## config.mk

```make
export PLATFORM = ihp-sg13g2
export DESIGN_NAME = alu_sequencer
export DESIGN_NICKNAME = d
export VERILOG_FILES = /design/src/rtl/alu_sequencer.sv
export SDC_FILE = /design/constraint.sdc
export NUM_CORES = 1
export LEC_CHECK = 0
export ABC_AREA = 1
export BUFFER_PORTS_ARGS = -buffer_cell sg13g2_buf_4
export CAP_MARGIN = 25
export CORE_MARGIN = 24
export CORE_UTILIZATION = 30
export DETAILED_ROUTE_END_ITERATION = 8
export PLACE_DENSITY = 0.52
export SYNTH_ARGS = -nofsm -noshare
export SYNTH_HDL_FRONTEND = slang
export SYNTH_SLANG_ARGS = --single-unit
```

## constraint.sdc

```tcl
create_clock -name CLK -period 2.4 [get_ports CLK]
set_input_delay 0.12 -clock CLK [delete_from_list [all_inputs] [get_ports CLK]]
set_output_delay 0.12 -clock CLK [all_outputs]
set_load 0.05 [all_outputs]
```

## src/rtl/alu_sequencer.sv

```systemverilog
// Multi-cycle issue/control block for a 32-bit ALU: decodes instruction words,
// drives registered operands, waits ALU_WAIT cycles, then writes back or resolves beq.
module alu_sequencer #(
  parameter int ALU_WAIT = 1,
  parameter int NREGS    = 8
) (
  input  logic        CLK,
  input  logic        RESET,
  input  logic [31:0] INSTR,
  input  logic        INSTR_VALID,
  output logic        INSTR_READY,
  output logic [31:0] ALU_DATA1,
  output logic [31:0] ALU_DATA2,
  output logic [2:0]  ALU_SELECT,
  input  logic [31:0] ALU_RESULT,
  input  logic        ALU_ZERO,
  output logic        DONE,
  output logic        ILLEGAL,
  output logic        BRANCH_TAKEN,
  output logic [7:0]  BRANCH_OFFSET,
  input  logic [2:0]  DBG_ADDR,
  output logic [31:0] DBG_DATA
);

  localparam int DATA_W = 32;

  typedef enum logic {IDLE, EXEC} state_t;

  state_t            state_q, state_d;
  logic [3:0]        cnt_q, cnt_d;
  logic              issue, retire;
  logic [DATA_W-1:0] rf [NREGS];

  logic [7:0]        op_p0;
  logic [2:0]        rd_p0, rs1_p0, rs2_p0;
  logic [2:0]        sel_p0;
  logic [DATA_W-1:0] d1_p0, d2_p0;
  logic              wr_p0, beq_p0, ill_p0;

  logic [2:0]        rd_p1;
  logic              wr_p1, beq_p1, ill_p1;
  logic signed [7:0] off_p1;

  logic              unused_instr_bits;

  assign unused_instr_bits = ^INSTR[15:11];
  assign DBG_DATA          = rf[DBG_ADDR];

  // ---- p0: decode straight off the instruction bus ----
  always_comb begin
    op_p0  = INSTR[31:24];
    rd_p0  = INSTR[18:16];
    rs1_p0 = INSTR[10:8];
    rs2_p0 = INSTR[2:0];
    sel_p0 = 3'b111;
    d1_p0  = '0;
    d2_p0  = '0;
    wr_p0  = 1'b0;
    beq_p0 = 1'b0;
    ill_p0 = 1'b0;
    case (op_p0)
      8'h00: begin
        sel_p0 = 3'b100;
        d2_p0  = {24'h0, INSTR[7:0]};
        wr_p0  = 1'b1;
      end
      8'h01: begin
        sel_p0 = 3'b100;
        d2_p0  = rf[rs2_p0];
        wr_p0  = 1'b1;
      end
      8'h02, 8'h03, 8'h04, 8'h05: begin
        d1_p0 = rf[rs1_p0];
        d2_p0 = rf[rs2_p0];
        wr_p0 = 1'b1;
        case (op_p0[2:0])
          3'd2:    sel_p0 = 3'b000;
          3'd3:    sel_p0 = 3'b001;
          3'd4:    sel_p0 = 3'b010;
          default: sel_p0 = 3'b011;
        endcase
      end
      8'h07: begin
        // beq compares via subtraction and reads the ALU zero flag
        sel_p0 = 3'b001;
        d1_p0  = rf[rs1_p0];
        d2_p0  = rf[rs2_p0];
        beq_p0 = 1'b1;
      end
      default: ill_p0 = 1'b1;
    endcase
  end

  always_comb begin
    state_d     = state_q;
    cnt_d       = cnt_q;
    INSTR_READY = 1'b0;
    issue       = 1'b0;
    retire      = 1'b0;
    case (state_q)
      IDLE: begin
        INSTR_READY = !RESET;
        if (INSTR_VALID && !RESET) begin
          issue   = 1'b1;
          cnt_d   = 4'(ALU_WAIT);
          state_d = EXEC;
        end
      end
      EXEC: begin
        if (cnt_q == 4'd1) begin
          retire  = 1'b1;
          state_d = IDLE;
        end else begin
          cnt_d = cnt_q - 4'd1;
        end
      end
      default: state_d = IDLE;
    endcase
  end

  // ---- p1: operands registered at handshake, retire after the wait ----
  always_ff @(posedge CLK) begin
    if (RESET) begin
      state_q       <= IDLE;
      cnt_q         <= '0;
      ALU_DATA1     <= '0;
      ALU_DATA2     <= '0;
      ALU_SELECT    <= 3'b000;
      DONE          <= 1'b0;
      ILLEGAL       <= 1'b0;
      BRANCH_TAKEN  <= 1'b0;
      BRANCH_OFFSET <= '0;
      rd_p1         <= '0;
      wr_p1         <= 1'b0;
      beq_p1        <= 1'b0;
      ill_p1        <= 1'b0;
      off_p1        <= '0;
      for (int i = 0; i < NREGS; i++) rf[i] <= '0;
    end else begin
      state_q      <= state_d;
      cnt_q        <= cnt_d;
      DONE         <= retire;
      ILLEGAL      <= retire && ill_p1;
      BRANCH_TAKEN <= retire && beq_p1 && ALU_ZERO;
      if (issue) begin
        ALU_DATA1  <= d1_p0;
        ALU_DATA2  <= d2_p0;
        ALU_SELECT <= sel_p0;
        rd_p1      <= rd_p0;
        wr_p1      <= wr_p0;
        beq_p1     <= beq_p0;
        ill_p1     <= ill_p0;
        off_p1     <= INSTR[23:16];
      end
      if (retire && beq_p1) BRANCH_OFFSET <= off_p1;
      if (retire && wr_p1) rf[rd_p1] <= ALU_RESULT;
    end
  end

endmodule
```

== Yosys cells after proc, flatten, opt, wreduce, memory -nomap -nowiden ==
Memory sizes are Yosys's and may differ from the RTL's.
Cells that the tools add are included.

* Register bits: 97
* Bits in latches: 0
* Bits in writable memories: 256
* ROM bits: 0
* Output and inout port bits: 111
* Memories: 1

{| class="wikitable"
|+ Memory list
! memory !! depth !! width !! read ports !! clocked after memory_dff !! wr ports !! line !! RTL
|-
| rf || 8 || 32 || 3 || 0 || 8 || 32 || <nowiki>logic [DATA_W-1:0] rf [NREGS];</nowiki>
|}

* $add $sub $neg: 1
* $mul: 0
* Div/mod/pow operators: 0
* Order comparisons: 0
* Eq/ne operators: 12
* Shifts and indexed selects: 0
* Mux-type cells: 25
* Bitwise operators: 1
* Reduce and logical (&&, ||, !) cells: 15

{| class="wikitable"
|+ Operator list
! cell !! number
|-
| 2-to-1 mux 32 bit || 2
|-
| one-hot mux 32 bit (2 select lines) || 1
|-
| OR reduction 32 bit || 1
|-
| == test 8 x 3 -> 1 bit, second input constant || 3
|-
| == test 8 x 2 -> 1 bit, second input constant || 2
|-
| 2-to-1 mux 1 bit || 15
|-
| OR reduction 6 bit || 2
|-
| one-hot mux 3 bit (3 select lines) || 1
|-
| == test 8 x 1 -> 1 bit, second input constant || 1
|-
| logical NOT 8 bit || 1
|-
| 2-to-1 mux 4 bit || 2
|-
| one-hot mux 4 bit (2 select lines) || 1
|-
| OR reduction 7 bit || 1
|-
| == test 3 x 2 -> 1 bit, second input constant || 2
|-
| one-hot mux 2 bit (3 select lines) || 1
|-
| logical AND 1 bit || 5
|-
| OR reduction 5 bit || 1
|-
| == test 4 x 1 -> 1 bit, second input constant || 1
|-
| != test 2 bit, second input constant || 2
|-
| OR reduction 4 bit || 1
|-
| subtractor 4 x 1 -> 4 bit, second input constant || 1
|-
| == test 3 bit, second input constant || 1
|-
| 2-to-1 mux 3 bit || 1
|-
| one-hot mux 1 bit (2 select lines) || 1
|-
| other kinds (4) || 4
|}

== Longest topological paths before layout ==
Gate-level depths: netlist of run 1.

* Depth after elaboration: 9
* Gate-level depth with buffers: 11

== Worst setup path before layout of run 1 ==
Ideal clock, no wire load.

* Kind: input to register
* From: input RESET
* To: register ALU_DATA2[10]
* Setup time: 0.118 ns
* Arrival: 1.163 ns
* Data required time: 2.282 ns
* Path slack: 1.119 ns
* Cell stages on the path: 9
* Path through: buf_4 > nor2_1 > nand2_1 > buf_8 > inv_4 > buf_2 > nand3_1 > nand2b_1 > nand2_1

* Longest elaborated chain between the ends: 4

{| class="wikitable"
|+ Ends and longest elaborated chain
! item !! line !! RTL
|-
| from (decl) || 8 || <nowiki>input logic RESET,</nowiki>
|-
| logical NOT 1 bit || 103 || <nowiki>if (INSTR_VALID && !RESET) begin</nowiki>
|-
| logical AND 1 bit || 103 ||
|-
| 2-to-1 mux 1 bit || 103 ||
|-
| 2-to-1 mux 1 bit || 100 || <nowiki>case (state_q)</nowiki>
|-
| to (signal assigned) || 147 || <nowiki>ALU_DATA2 <= d2_p0;</nowiki>
|-
| to (decl) || 13 || <nowiki>output logic [31:0] ALU_DATA2,</nowiki>
|}

Several ways; a longest one is shown, not always the timed one.
A chain may end at the register's enable or synchronous reset.

==> results of run 1 <==
## worst max-delay path: stages (launching register included)
cell and delay (ns):
sg13g2_dfrbpq_1 0.19, sg13g2_nor2_2 0.07, sg13g2_nand2_2 0.06, sg13g2_nor2_2 0.08, sg13g2_nand2_2 0.08, sg13g2_nor2b_2 0.16, sg13g2_nand3_1 0.41, sg13g2_buf_1 0.28
sg13g2_buf_1 0.20, sg13g2_o21ai_1 0.12
## kinds of logic after synthesis
| group | Yosys count |
|---|---|
| AO/OA/AOI/OAI | 1114 |
| buffers and inverters | 537 |
| flip-flops | 350 |
| other | 1 |
| AND/OR/NAND/NOR | 763 |
## registers in the layout, indices dropped and copies added (netlist names), 2 cells and up
name,flops
ALU_DATA2,32
off_p1,6
BRANCH_OFFSET,8
rd_p1,2
rf,256
cnt_q,4
ALU_DATA1,32
ALU_SELECT,3
## power breakdown
group	total [W]	switching (W)	internal, W
combinational	0.00118	0.000827	0.000351
sequential	0.00800	0.0000238	0.00798
clock	0.00532	0.00186	0.00345
total	0.0145	0.00271	0.0118
## worst max path at each step
stage	endpoint	depth (start not counted)	from	slack, ns
global placement	rf[5][22]	10	cnt_q[1]	0.54
global route	rf[5][15]	8	state_q	0.31
detailed placement	rf[5][15]	9	cnt_q[1]	0.51
CTS	rf[5][15]	9	cnt_q[1]	0.49
finish	rf[5][15]	9	cnt_q[1]	0.60
floorplan	ALU_DATA2[10]	9	RESET	1.12
## metal layers
metal	GRT usage, %	routed length, um	vias up
Metal2	17.0	47000	9525
Metal5	0	23	-
Metal4	0.0203	2780	5
Metal3	15.2	54200	458
Metal1	-	-	10800
## timing repair
action | CTS | global route
hold endpoints to repair | 14 | 0
resized for setup | 0 | 0
hold buffers | 10 | 0
## through the flow
stage	std cells	setup WS, ns
2_1_floorplan	3114	1.12
3_3_place_gp	3398	0.541
3_5_place_dp	3398	0.514
4_1_cts	3466	0.488
5_1_grt	3466	0.312
6_report	3466	0.603
## layout by cell type (no fill, tap or decap)
cell type,netlist,layout
sg13g2_dfrbpq_1,350,350
sg13g2_dlygate4sd3_1,0,10
sg13g2_nand2_1,343,343
sg13g2_or2_1,1,1
sg13g2_nor2b_1,1,1
sg13g2_nand4_1,2,2
sg13g2_nand3_1,360,360
sg13g2_buf_4,26,180
sg13g2_inv_4,1,1
sg13g2_nor2_1,19,19
sg13g2_nor2b_2,1,1
sg13g2_nor2_2,4,4
sg13g2_nand2b_1,24,24
sg13g2_inv_2,4,5
sg13g2_a21oi_2,7,7
sg13g2_buf_1,106,349
sg13g2_nor3_2,2,2
sg13g2_inv_1,265,265
sg13g2_nand2_2,4,4
sg13g2_a21o_1,1,1
sg13g2_a21oi_1,400,400
sg13g2_nand2b_2,1,1
sg13g2_o21ai_1,608,608
sg13g2_buf_2,76,22
sg13g2_buf_16,2,57
sg13g2_a22oi_1,98,98
sg13g2_tiehi,1,350
sg13g2_and3_1,1,1
## final cells by class
| type | count | share of cell area (%) |
|---|---|---|
| Inverter | 270 | 3.23 |
| Tie cell | 350 | 5.53 |
| Timing Repair Buffer | 561 | 12.0 |
| Multi-Input combinational cell | 1877 | 36.2 |
| Clock buffer | 57 | 5.63 |
| Clock inverter | 1 | 0.0158 |
| Sequential cell | 350 | 37.4 |
==> impl_results.md, run 1 <==
* R2r setup slk at 0.60 ns
* Terminating pin of the worst hold path: ALU_DATA2[6]
* Worst Max-Slew Pin Slew at 0.457 ns
* Initial antenna violation count at 0
* Total half-perimeter wirelength after legalization and detailed placement at between 80 and 90 mm
* Global-route wire length before repair at 153 mm
* Hold Path Stages at 3
* Most common library cells after synthesis: 608 x sg13g2_o21ai_1, 400 x sg13g2_a21oi_1, 360 x sg13g2_nand3_1
* Minimum clock period after layout at around 1.8 ns
* Required time of the worst setup path at 2.55 ns
* IO Count at approximately 180
* Pin count of the biggest net entering global routing at 9
* Count of fill cells added during filler insertion at ~8,500
* Number of H-tree branching levels at 3
* Share of the clock period used by the worst path at about three quarters
* Number of failing hold endpoints at the final stage at 0
* TritonCTS clock tree: built
* Cell row count at 94
* Area taken by flip-flops and latches at 17,100 um2
* Dominant cell type by area after synthesis: sg13g2_dfrbpq_1
* Most frequently used flop master after synthesis: sg13g2_dfrbpq_1
* Post-route clock skew at ~0.013 ns
* Width of the chip at roughly 410 um
* Setup repair after global routing missed its margin: false
* Number of post-CTS setup repair buffers at 0
* Number of nets still failing antenna checks after routing at 0
* Clock transition at path regs at 0.03 ns
* Post-synthesis share of cell area spent on and, or, nand and nor gates at 16.4%
* Buffer levels on the longest clock path at 3
* Total power draw at 0.0145 W
* Share of the synthesized area in the top cell type at 44.5%
* RD Place Congestion at 0.528
* Number of storage elements in the synthesis netlist at 350
* Static leakage at 5250 nW
* Post-route cell area at 45,900 um2
* Final count of pins violating max slew at 0
* Via count of the first global-routing pass at between 20,000 and 25,000
* Proportion of synthesized area in mux cells at 0%
* Worst endpoint data arrival time at a little under 2 ns
* Max-fanout violation count at 0
* Most common cell in the netlist: sg13g2_o21ai_1
* Die height at about 410 um
* Final setup violation count at 0
* Peak VDD IR at roughly 0.013 V
* Worst reg-to-reg path cell count at 9
* Post-placement cell area at around 43,000 um2
* Hold Crit Class: in2reg
* Syn-to-layout area delta at 19.1%
* Maximum Capacitance Violations at 0
* Synthesized netlist cell count at 2,765
* First drt pass iteration count at 5
* Startpoint types: flop
* Share of layout cells above drive strength 1 at 8.19%
* Compound-Gate Fraction of Synth Area at 26.8%
* Post-route worst hold slack at about 0.076 ns
* Fraction of synthesized cell area in xor and xnor cells at 0%
* Sequential cell area fraction in the yosys report at ~44%
* Count of buffers inserted at the top-level ports at 176
* Starting utilization of the core area at 30.3%
* Maximum fanout encountered on the critical timing path at 8
* Maximum achievable frequency at 557 MHz
* Total CTS buffers at 53
* Average detailed-routed wire length per instance at 30.0 um
* CP Capture Type: flop
* Number of warning messages in the yosys log at 1
* Dominant cells by area after synthesis: sg13g2_dfrbpq_1 44%, sg13g2_o21ai_1 14%, sg13g2_a21oi_1 9.4%, sg13g2_nand3_1 8.5%, sg13g2_nand2_1 6.5%
* DIE AREA at ~170,000 um2
* Post-Route WL at 104 mm
* Global-route total usage across every layer at 8.02%
* Post-DR vias/cell at 6.00
* Total number of vias at around 21,000
* Number of sinks handled by clock tree synthesis at 350
* Reg-to-reg endpoint: rf[5][15]
* Final core occ at around 36%
* Syn avg cell area at about 14 um2
* Summed instance area of the synthesized netlist at roughly 39,000 um2
* Total negative setup slack at 0 ns
* Clk root buf: sg13g2_buf_16
* Number of violations reported at the end of detailed-routing iteration 0 at 1,084
* Area of the core region at approximately 130,000 um2
* DRC Markers at 0
* Number of distinct library cells after synthesis at 28
* Start-to-end type of the worst setup path: reg2reg
* Number of antenna repair diodes at 0
* Main combinational cell family by area after synthesis: compound AO/OA/AOI/OAI gates
* Area taken by multi-input logic gates at 16,600 um2
* Aggregate global routing overflow at 0
* Worst-Skew Late Latency at roughly 0.30 ns
* Power per standard cell area at 316 nW/um2
* Count of nets after finishing at 3,534
* Relative slew margins at 81.8%
* Run status: finished, final reports clean
* Startpoint of the worst-slack reg-to-reg timing path: cnt_q[1]
* Hold Crit Start: INSTR[6]
* Well Taps at 0
(Power assumes the default switching activity.)
==> inputs of run 2 (changes only) <==
==> constraint.sdc (replaced) <==
create_clock -name CLK -period 1.7 [get_ports CLK]
set_input_delay 0.085 -clock CLK [delete_from_list [all_inputs] [get_ports CLK]]
set_output_delay 0.085 -clock CLK [all_outputs]
set_load 0.05 [all_outputs]
==> run 2 against run 1 <==
First-iteration DRC count increased by 7.6%. Hold slack lost 0.019 ns. Sequential power grew 41%. Count of clock-buffer cells in the layout did not move. Flip-flop and latch count did not move. Setup slack got worse by 0.45 ns. Highest routed layer unchanged. Die area stayed put. Global-route usage rose by 0.18 points. Wire length increased by 2.3%. Largest power group unchanged. Final cell count is 1.0% higher. Largest cell class unchanged. Via count is 1.2% higher.
==> impl_results.md, run 2 (synthesis results as in run 1) <==
* Run status: finished, final reports clean
* Post-Route WL at roughly 110 mm
* Max-fanout violation count at 0
* Startpoint types: primary input
* IO Count at 182
* Number of antenna repair diodes at 0
* DRC Markers at 0
* Number of violations reported at the end of detailed-routing iteration 0 at ~1,200
* Critical-path top delay cell: sg13g2_dlygate4sd3_1
* Worst reg-to-reg path cell count at 9
* Aggregate global routing overflow at 0
* Number of sinks handled by clock tree synthesis at 350
* Buffer levels on the longest clock path at 3
* Static leakage at 5230 nW
* Syn-to-layout area delta at 20.9%
* Total length of routed Metal4 wires at 3.12 mm
* Final count of pins violating max slew at 0
* Share of the clock period used by the worst path at 91.2%
* Post-route clock skew at 0.00869 ns
* Worst-Skew Late Latency at roughly 0.29 ns
* Initial antenna violation count at 0
* CP top delay family: buffers and inverters
* Startpoint of the most critical setup path: RESET
* Number of failing hold endpoints at the final stage at 0
* Post-placement cell count at 3,431
* Count of nets after finishing at ~3,600
* Peak VDD IR at roughly 0.021 V
* DIE AREA at roughly 170,000 um2
* Pin count of the biggest net entering global routing at 9
* Final non-filler cell total at ~3,500
* Area of the core region at around 130,000 um2
* R2r setup slk at 0.21 ns
* Total number of vias at 21,100
* Via count of the first global-routing pass at 21,000
* Global-route wire length before repair at 156 mm
* Crit path buffers/inverters at 5
* Maximum achievable frequency at 645 MHz
* Setup repair after global routing missed its margin: false
* Clock transition at path regs at approximately 0.03 ns
* Number of H-tree branching levels at 3
* Total negative setup slack at 0 ns
* Global-route total usage across every layer at 8.20%
* RD Place Congestion at 0.534
* Total half-perimeter wirelength after legalization and detailed placement at 85.0 mm
* Final setup violation count at 0
* Maximum fanout encountered on the critical timing path at 8
* Reg-to-reg endpoint: rf[1][25]
* Maximum Capacitance Violations at 0
* Register with the highest flop count: rf
* Series of cell instances along the critical path: dlygate4sd3_1 -> buf_4 -> inv_2 -> nand2_2 -> nor2b_2 -> nand3_1 -> buf_2 -> buf_1 -> o21ai_1
* Starting utilization of the core area at 30.3%
* Worst endpoint data arrival time at 1.70 ns
* Setup crit end: rf[1][25]
* Startpoint of the worst-slack reg-to-reg timing path: cnt_q[1]
* Power per standard cell area at 440 nW/um2
* Hold Crit Class: in2reg
* Average detailed-routed wire length per instance at 30.4 um
* First drt pass iteration count at 5
* Worst Max-Slew Pin Slew at 0.421 ns
* Clk root buf: sg13g2_buf_16
* Required time of the worst setup path at 1.85 ns
* Width of the chip at roughly 410 um
* Post-DR vias/cell at ~6.0
* Most common cell after layout, fill and taps aside: sg13g2_o21ai_1
* Top Layer Used: Metal5
* Number of nets still failing antenna checks after routing at 0
* Slowest cell delay on critical path at 0.37 ns
* Total Metal3 wirelength after detailed routing at roughly 55 mm
* Die height at 406 um
* Metal2 WL at between 40 and 50 mm
* Total CTS buffers at 53
* Number of post-CTS setup repair buffers at 0
* Relative slew margins at 83.2%
* Most frequent cells in the layout: 608 x sg13g2_o21ai_1, 400 x sg13g2_a21oi_1, 360 x sg13g2_nand3_1
* Worst setup slack after layout at 0.149 ns
* CP Capture Type: flop
* Cell row count at between 90 and 100
* Biggest regs: rf: 256 flops, ALU_DATA1: 32 flops, ALU_DATA2: 32 flops
* Minimum clock period after layout at 1.55 ns
* Start-to-end type of the worst setup path: in2reg
* Share of layout cells above drive strength 1 at about a tenth
* Total power draw at 0.0205 W
* Number of flip-flops under the largest register name at between 200 and 300
* Instance count on the critical path at 9
* Setup WS pre-CTS at 0.191 ns
* TritonCTS clock tree: built
* Well Taps at 0
* Count of buffers inserted at the top-level ports at 176
[run 2: changes by cell type in the layout (fill, tap and decap cells not counted)]
cell                  previous run  this run
sg13g2_dlygate4sd3_1            10        13
sg13g2_buf_4                   180       188
sg13g2_buf_8                     0        17
sg13g2_buf_1                   349       316
sg13g2_buf_2                    22        63
[run 2: how the worst min path moves through the flow]
stage / cells after the start / end / from
floorplan: 1 / BRANCH_TAKEN / ALU_ZERO
global placement: 2 / BRANCH_TAKEN / ALU_ZERO
detailed placement: 2 / BRANCH_TAKEN / ALU_ZERO
CTS: 3 / ALU_DATA2[5] / INSTR[5]
global route: 3 / ALU_DATA2[5] / INSTR[5]
finish: 3 / ALU_DATA2[5] / INSTR[5]
[run 2: layout make-up]
type / instances / area [um2]
flip-flops and latches: 350 / 17100
inverters: 270 / 1480
repair buffers: 597 / 6210
clock buffers: 57 / 2590
tie cells: 350 / 2540
fillers: 8419 / 80600
multi-input cells: 1877 / 16600
clock inverters: 1 / 7.26
[run 2: worst min-delay path: cells and delay by family]
family	cells	cell delay [ns]
buffers and inverters	1	0.06
AO/OA/AOI/OAI	2	0.16
[run 2: per-layer routing]
metal	vias to the layer above	GRT usage, %
Metal5	-	0
Metal4	4	0.0228
Metal3	439	15.4
Metal2	9698	17.5
Metal1	10900	-
[run 2: per-stage QoR]
stage	instance area, um2	hold slack (ns)	utilization, %
final	46600	0.0567	36.6
after global routing	46600	0.00726	36.6
after CTS	46600	0.000650	36.6
after detailed placement	43800	0.251	34.4
after global placement	43800	0.253	34.4
after floorplan	41100	0.184	-
[run 2: timing repair]
item | in CTS | in global routing
hold buffers | 13 | 0
endpoints found under the hold margin | 17 | 0
setup endpoints to repair | 0 | 0
resized for setup | 0 | 0
[run 2: report_power, final]
part / switching (W) / internal (W)
sequential: 0.0000331 / 0.0113
clock: 0.00260 / 0.00488
combinational: 0.00119 / 0.000540
total: 0.00382 / 0.0167
==> inputs of run 3 (changes only) <==
==> constraint.sdc (replaced) <==
create_clock -name CLK -period 1.7 [get_ports CLK]
set_input_delay 0.17 -clock CLK [delete_from_list [all_inputs] [get_ports CLK]]
set_output_delay 0.17 -clock CLK [all_outputs]
set_load 0.05 [all_outputs]
==> run 3 against run 2 <==
Global-route usage rose by 0.062 points. Flip-flop and latch count did not move. Final cell count rose by 0.60%. Register-to-register slack got worse by 0.02 ns. First-iteration DRC count fell by 4.7%. Sequential power barely moved. Via count rose by 0.75%. Core utilization rose by 0.12 points. Clock power rose by 1%. Combinational power barely moved. Sequential share of layout area fell by 0.12 points. Clock skew fell by 0.0015 ns. Critical endpoint is now ALU_DATA2[22]. Highest routed layer unchanged.
==> impl_results.md, run 3 (synthesis results as in run 1) <==
* Run status: finished, final reports clean
* Max-fanout violation count at 0
* Global-route total usage across every layer at under 10%
* Final core occ at 36.8%
* Average detailed-routed wire length per instance at 30.3 um
* DRC Markers at 0
* Post-route cell area at 46,800 um2
* Most common cell after layout, fill and taps aside: sg13g2_o21ai_1
* Relative slew margins at 84.6%
* Number of failing hold endpoints at the final stage at 0
* DIE AREA at around 170,000 um2
* Power per standard cell area at 440 nW/um2
* Post-DR vias/cell at 6.02
* Required time of the worst setup path at approximately 1.9 ns
* Starting utilization of the core area at 30.3%
* Number of nets still failing antenna checks after routing at 0
* Critical-path top delay cell: sg13g2_dlygate4sd3_1
* Total half-perimeter wirelength after legalization and detailed placement at between 80 and 90 mm
* Slowest cell delay on critical path at 0.36 ns
* Die height at 406 um
* Number of sinks handled by clock tree synthesis at 350
* Width of the chip at 406 um
* Total negative setup slack at 0 ns
* Series of cell instances along the critical path: dlygate4sd3_1 -> buf_4 -> nor2_1 -> nand2_1 -> inv_4 -> buf_2 -> nand3_1 -> nand2b_1 -> nand2_1
* Number of violations reported at the end of detailed-routing iteration 0 at approximately 1,100
* Well Taps at 0
* Post-Route WL at between 100 and 150 mm
* Number of post-CTS setup repair buffers at 0
* Worst Max-Slew Pin Slew at between 0.3 and 0.4 ns
* Share of the clock period used by the worst path at 93.1%
* RD Place Congestion at 0.529
* Peak VDD IR at 0.0151 V
* IO Count at 182
* Share of layout cells above drive strength 1 at 10.4%
* Most used cell, CP: sg13g2_nand2_1
* Post-placement cell area at 44,100 um2
* Clock transition at path regs at roughly 0.020 ns
* Worst endpoint data arrival time at 1.76 ns
* Number of H-tree branching levels at 3
* Cells resized by post-CTS repair at 0
* Hold Crit Class: in2reg
* Number of flip-flops under the largest register name at 256
* Post-route clock skew at 0.00720 ns
* Biggest regs: rf: 256 flops, ALU_DATA1: 32 flops, ALU_DATA2: 32 flops
* Total number of vias at 21,200
* Start-to-end type of the worst setup path: in2reg
* Clk root buf: sg13g2_buf_16
* Maximum fanout encountered on the critical timing path at 8
* Most frequent cells in the layout: 608 x sg13g2_o21ai_1, 400 x sg13g2_a21oi_1, 360 x sg13g2_nand3_1
* Number of antenna repair diodes at 0
* Count of buffers inserted at the top-level ports at 176
* Worst setup slack after layout at 0.118 ns
* Initial antenna violation count at 1
* TritonCTS clock tree: built
* Buffer levels on the longest clock path at 3
* Global-route wire length before repair at between 150 and 200 mm
* Setup repair after global routing missed its margin: false
* Pin count of the biggest net entering global routing at 9
* Total CTS buffers at 53
* Via count of the first global-routing pass at 21,300
* Maximum Capacitance Violations at 0
* Setup WS pre-CTS at 0.167 ns
* Maximum achievable frequency at 632 MHz
* Final count of pins violating max slew at 0
* Area of the core region at ~130,000 um2
* Static leakage at ~5200 nW
* Register with the highest flop count: rf
* CP Capture Type: flop
* Aggregate global routing overflow at 0
* Post-route worst hold slack at ~0.066 ns
* Startpoint types: primary input
* Worst-Skew Late Latency at 0.30 ns
* Count of nets after finishing at 3,591
* Minimum clock period after layout at between 1.5 and 2 ns
* Final setup violation count at 0
* First drt pass iteration count at 5
* Syn-to-layout area delta at 21.3%
* Cell row count at 94
==> run 3: layer usage <==
layer	vias up	wire length, um	GRT usage, %
Metal1	10900	-	-
Metal4	8	3080	0.0152
Metal3	485	54900	15.4
Metal2	9776	48600	17.8
Metal5	-	52	0
==> run 3: stage by stage <==
step / total power, W / std cells
after global placement: 0.0131 / 3460
final: 0.0206 / 3523
after floorplan: 0.0124 / 3114
after global routing: 0.0211 / 3523
after detailed placement: 0.0131 / 3460
after CTS: 0.0206 / 3523
==> run 3: worst paths after layout <==
path              depth (start not counted)  slack [ns]       from            end
setup / recovery                          9        0.12      RESET  ALU_DATA2[22]
hold / removal                            3        0.07  INSTR[23]      off_p1[7]
setup reg to reg                          9        0.19   cnt_q[1]      rf[5][22]
hold reg to reg                           2        0.28     ill_p1        ILLEGAL
==> run 3: report_power, final <==
group	switching [W]	internal (W)
Combinational	0.00118	0.000540
Sequential	0.0000340	0.0113
Clock	0.00268	0.00488
Total	0.00390	0.0167
==> run 3: what timing repair did <==
item | CTS | global route
setup endpoints to repair | 0 | 1
endpoints found under the hold margin | 9 | 0
hold buffers | 5 | 0
==> run 3: area by class of cell <==
class | instances | area [um2]
fillers | 8428 | 80500
flip-flops and latches | 350 | 17100
multi-input cells | 1877 | 16600
repair buffers | 618 | 6360
clock buffers | 57 | 2590
tie cells | 350 | 2540
inverters | 270 | 1480
clock inverters | 1 | 7.26
==> run 3: worst max-delay path, delay by kind of cell <==
family	cells	cell delay, ns
buffers and inverters	4	0.78
and+or+nand+nor	5	0.81
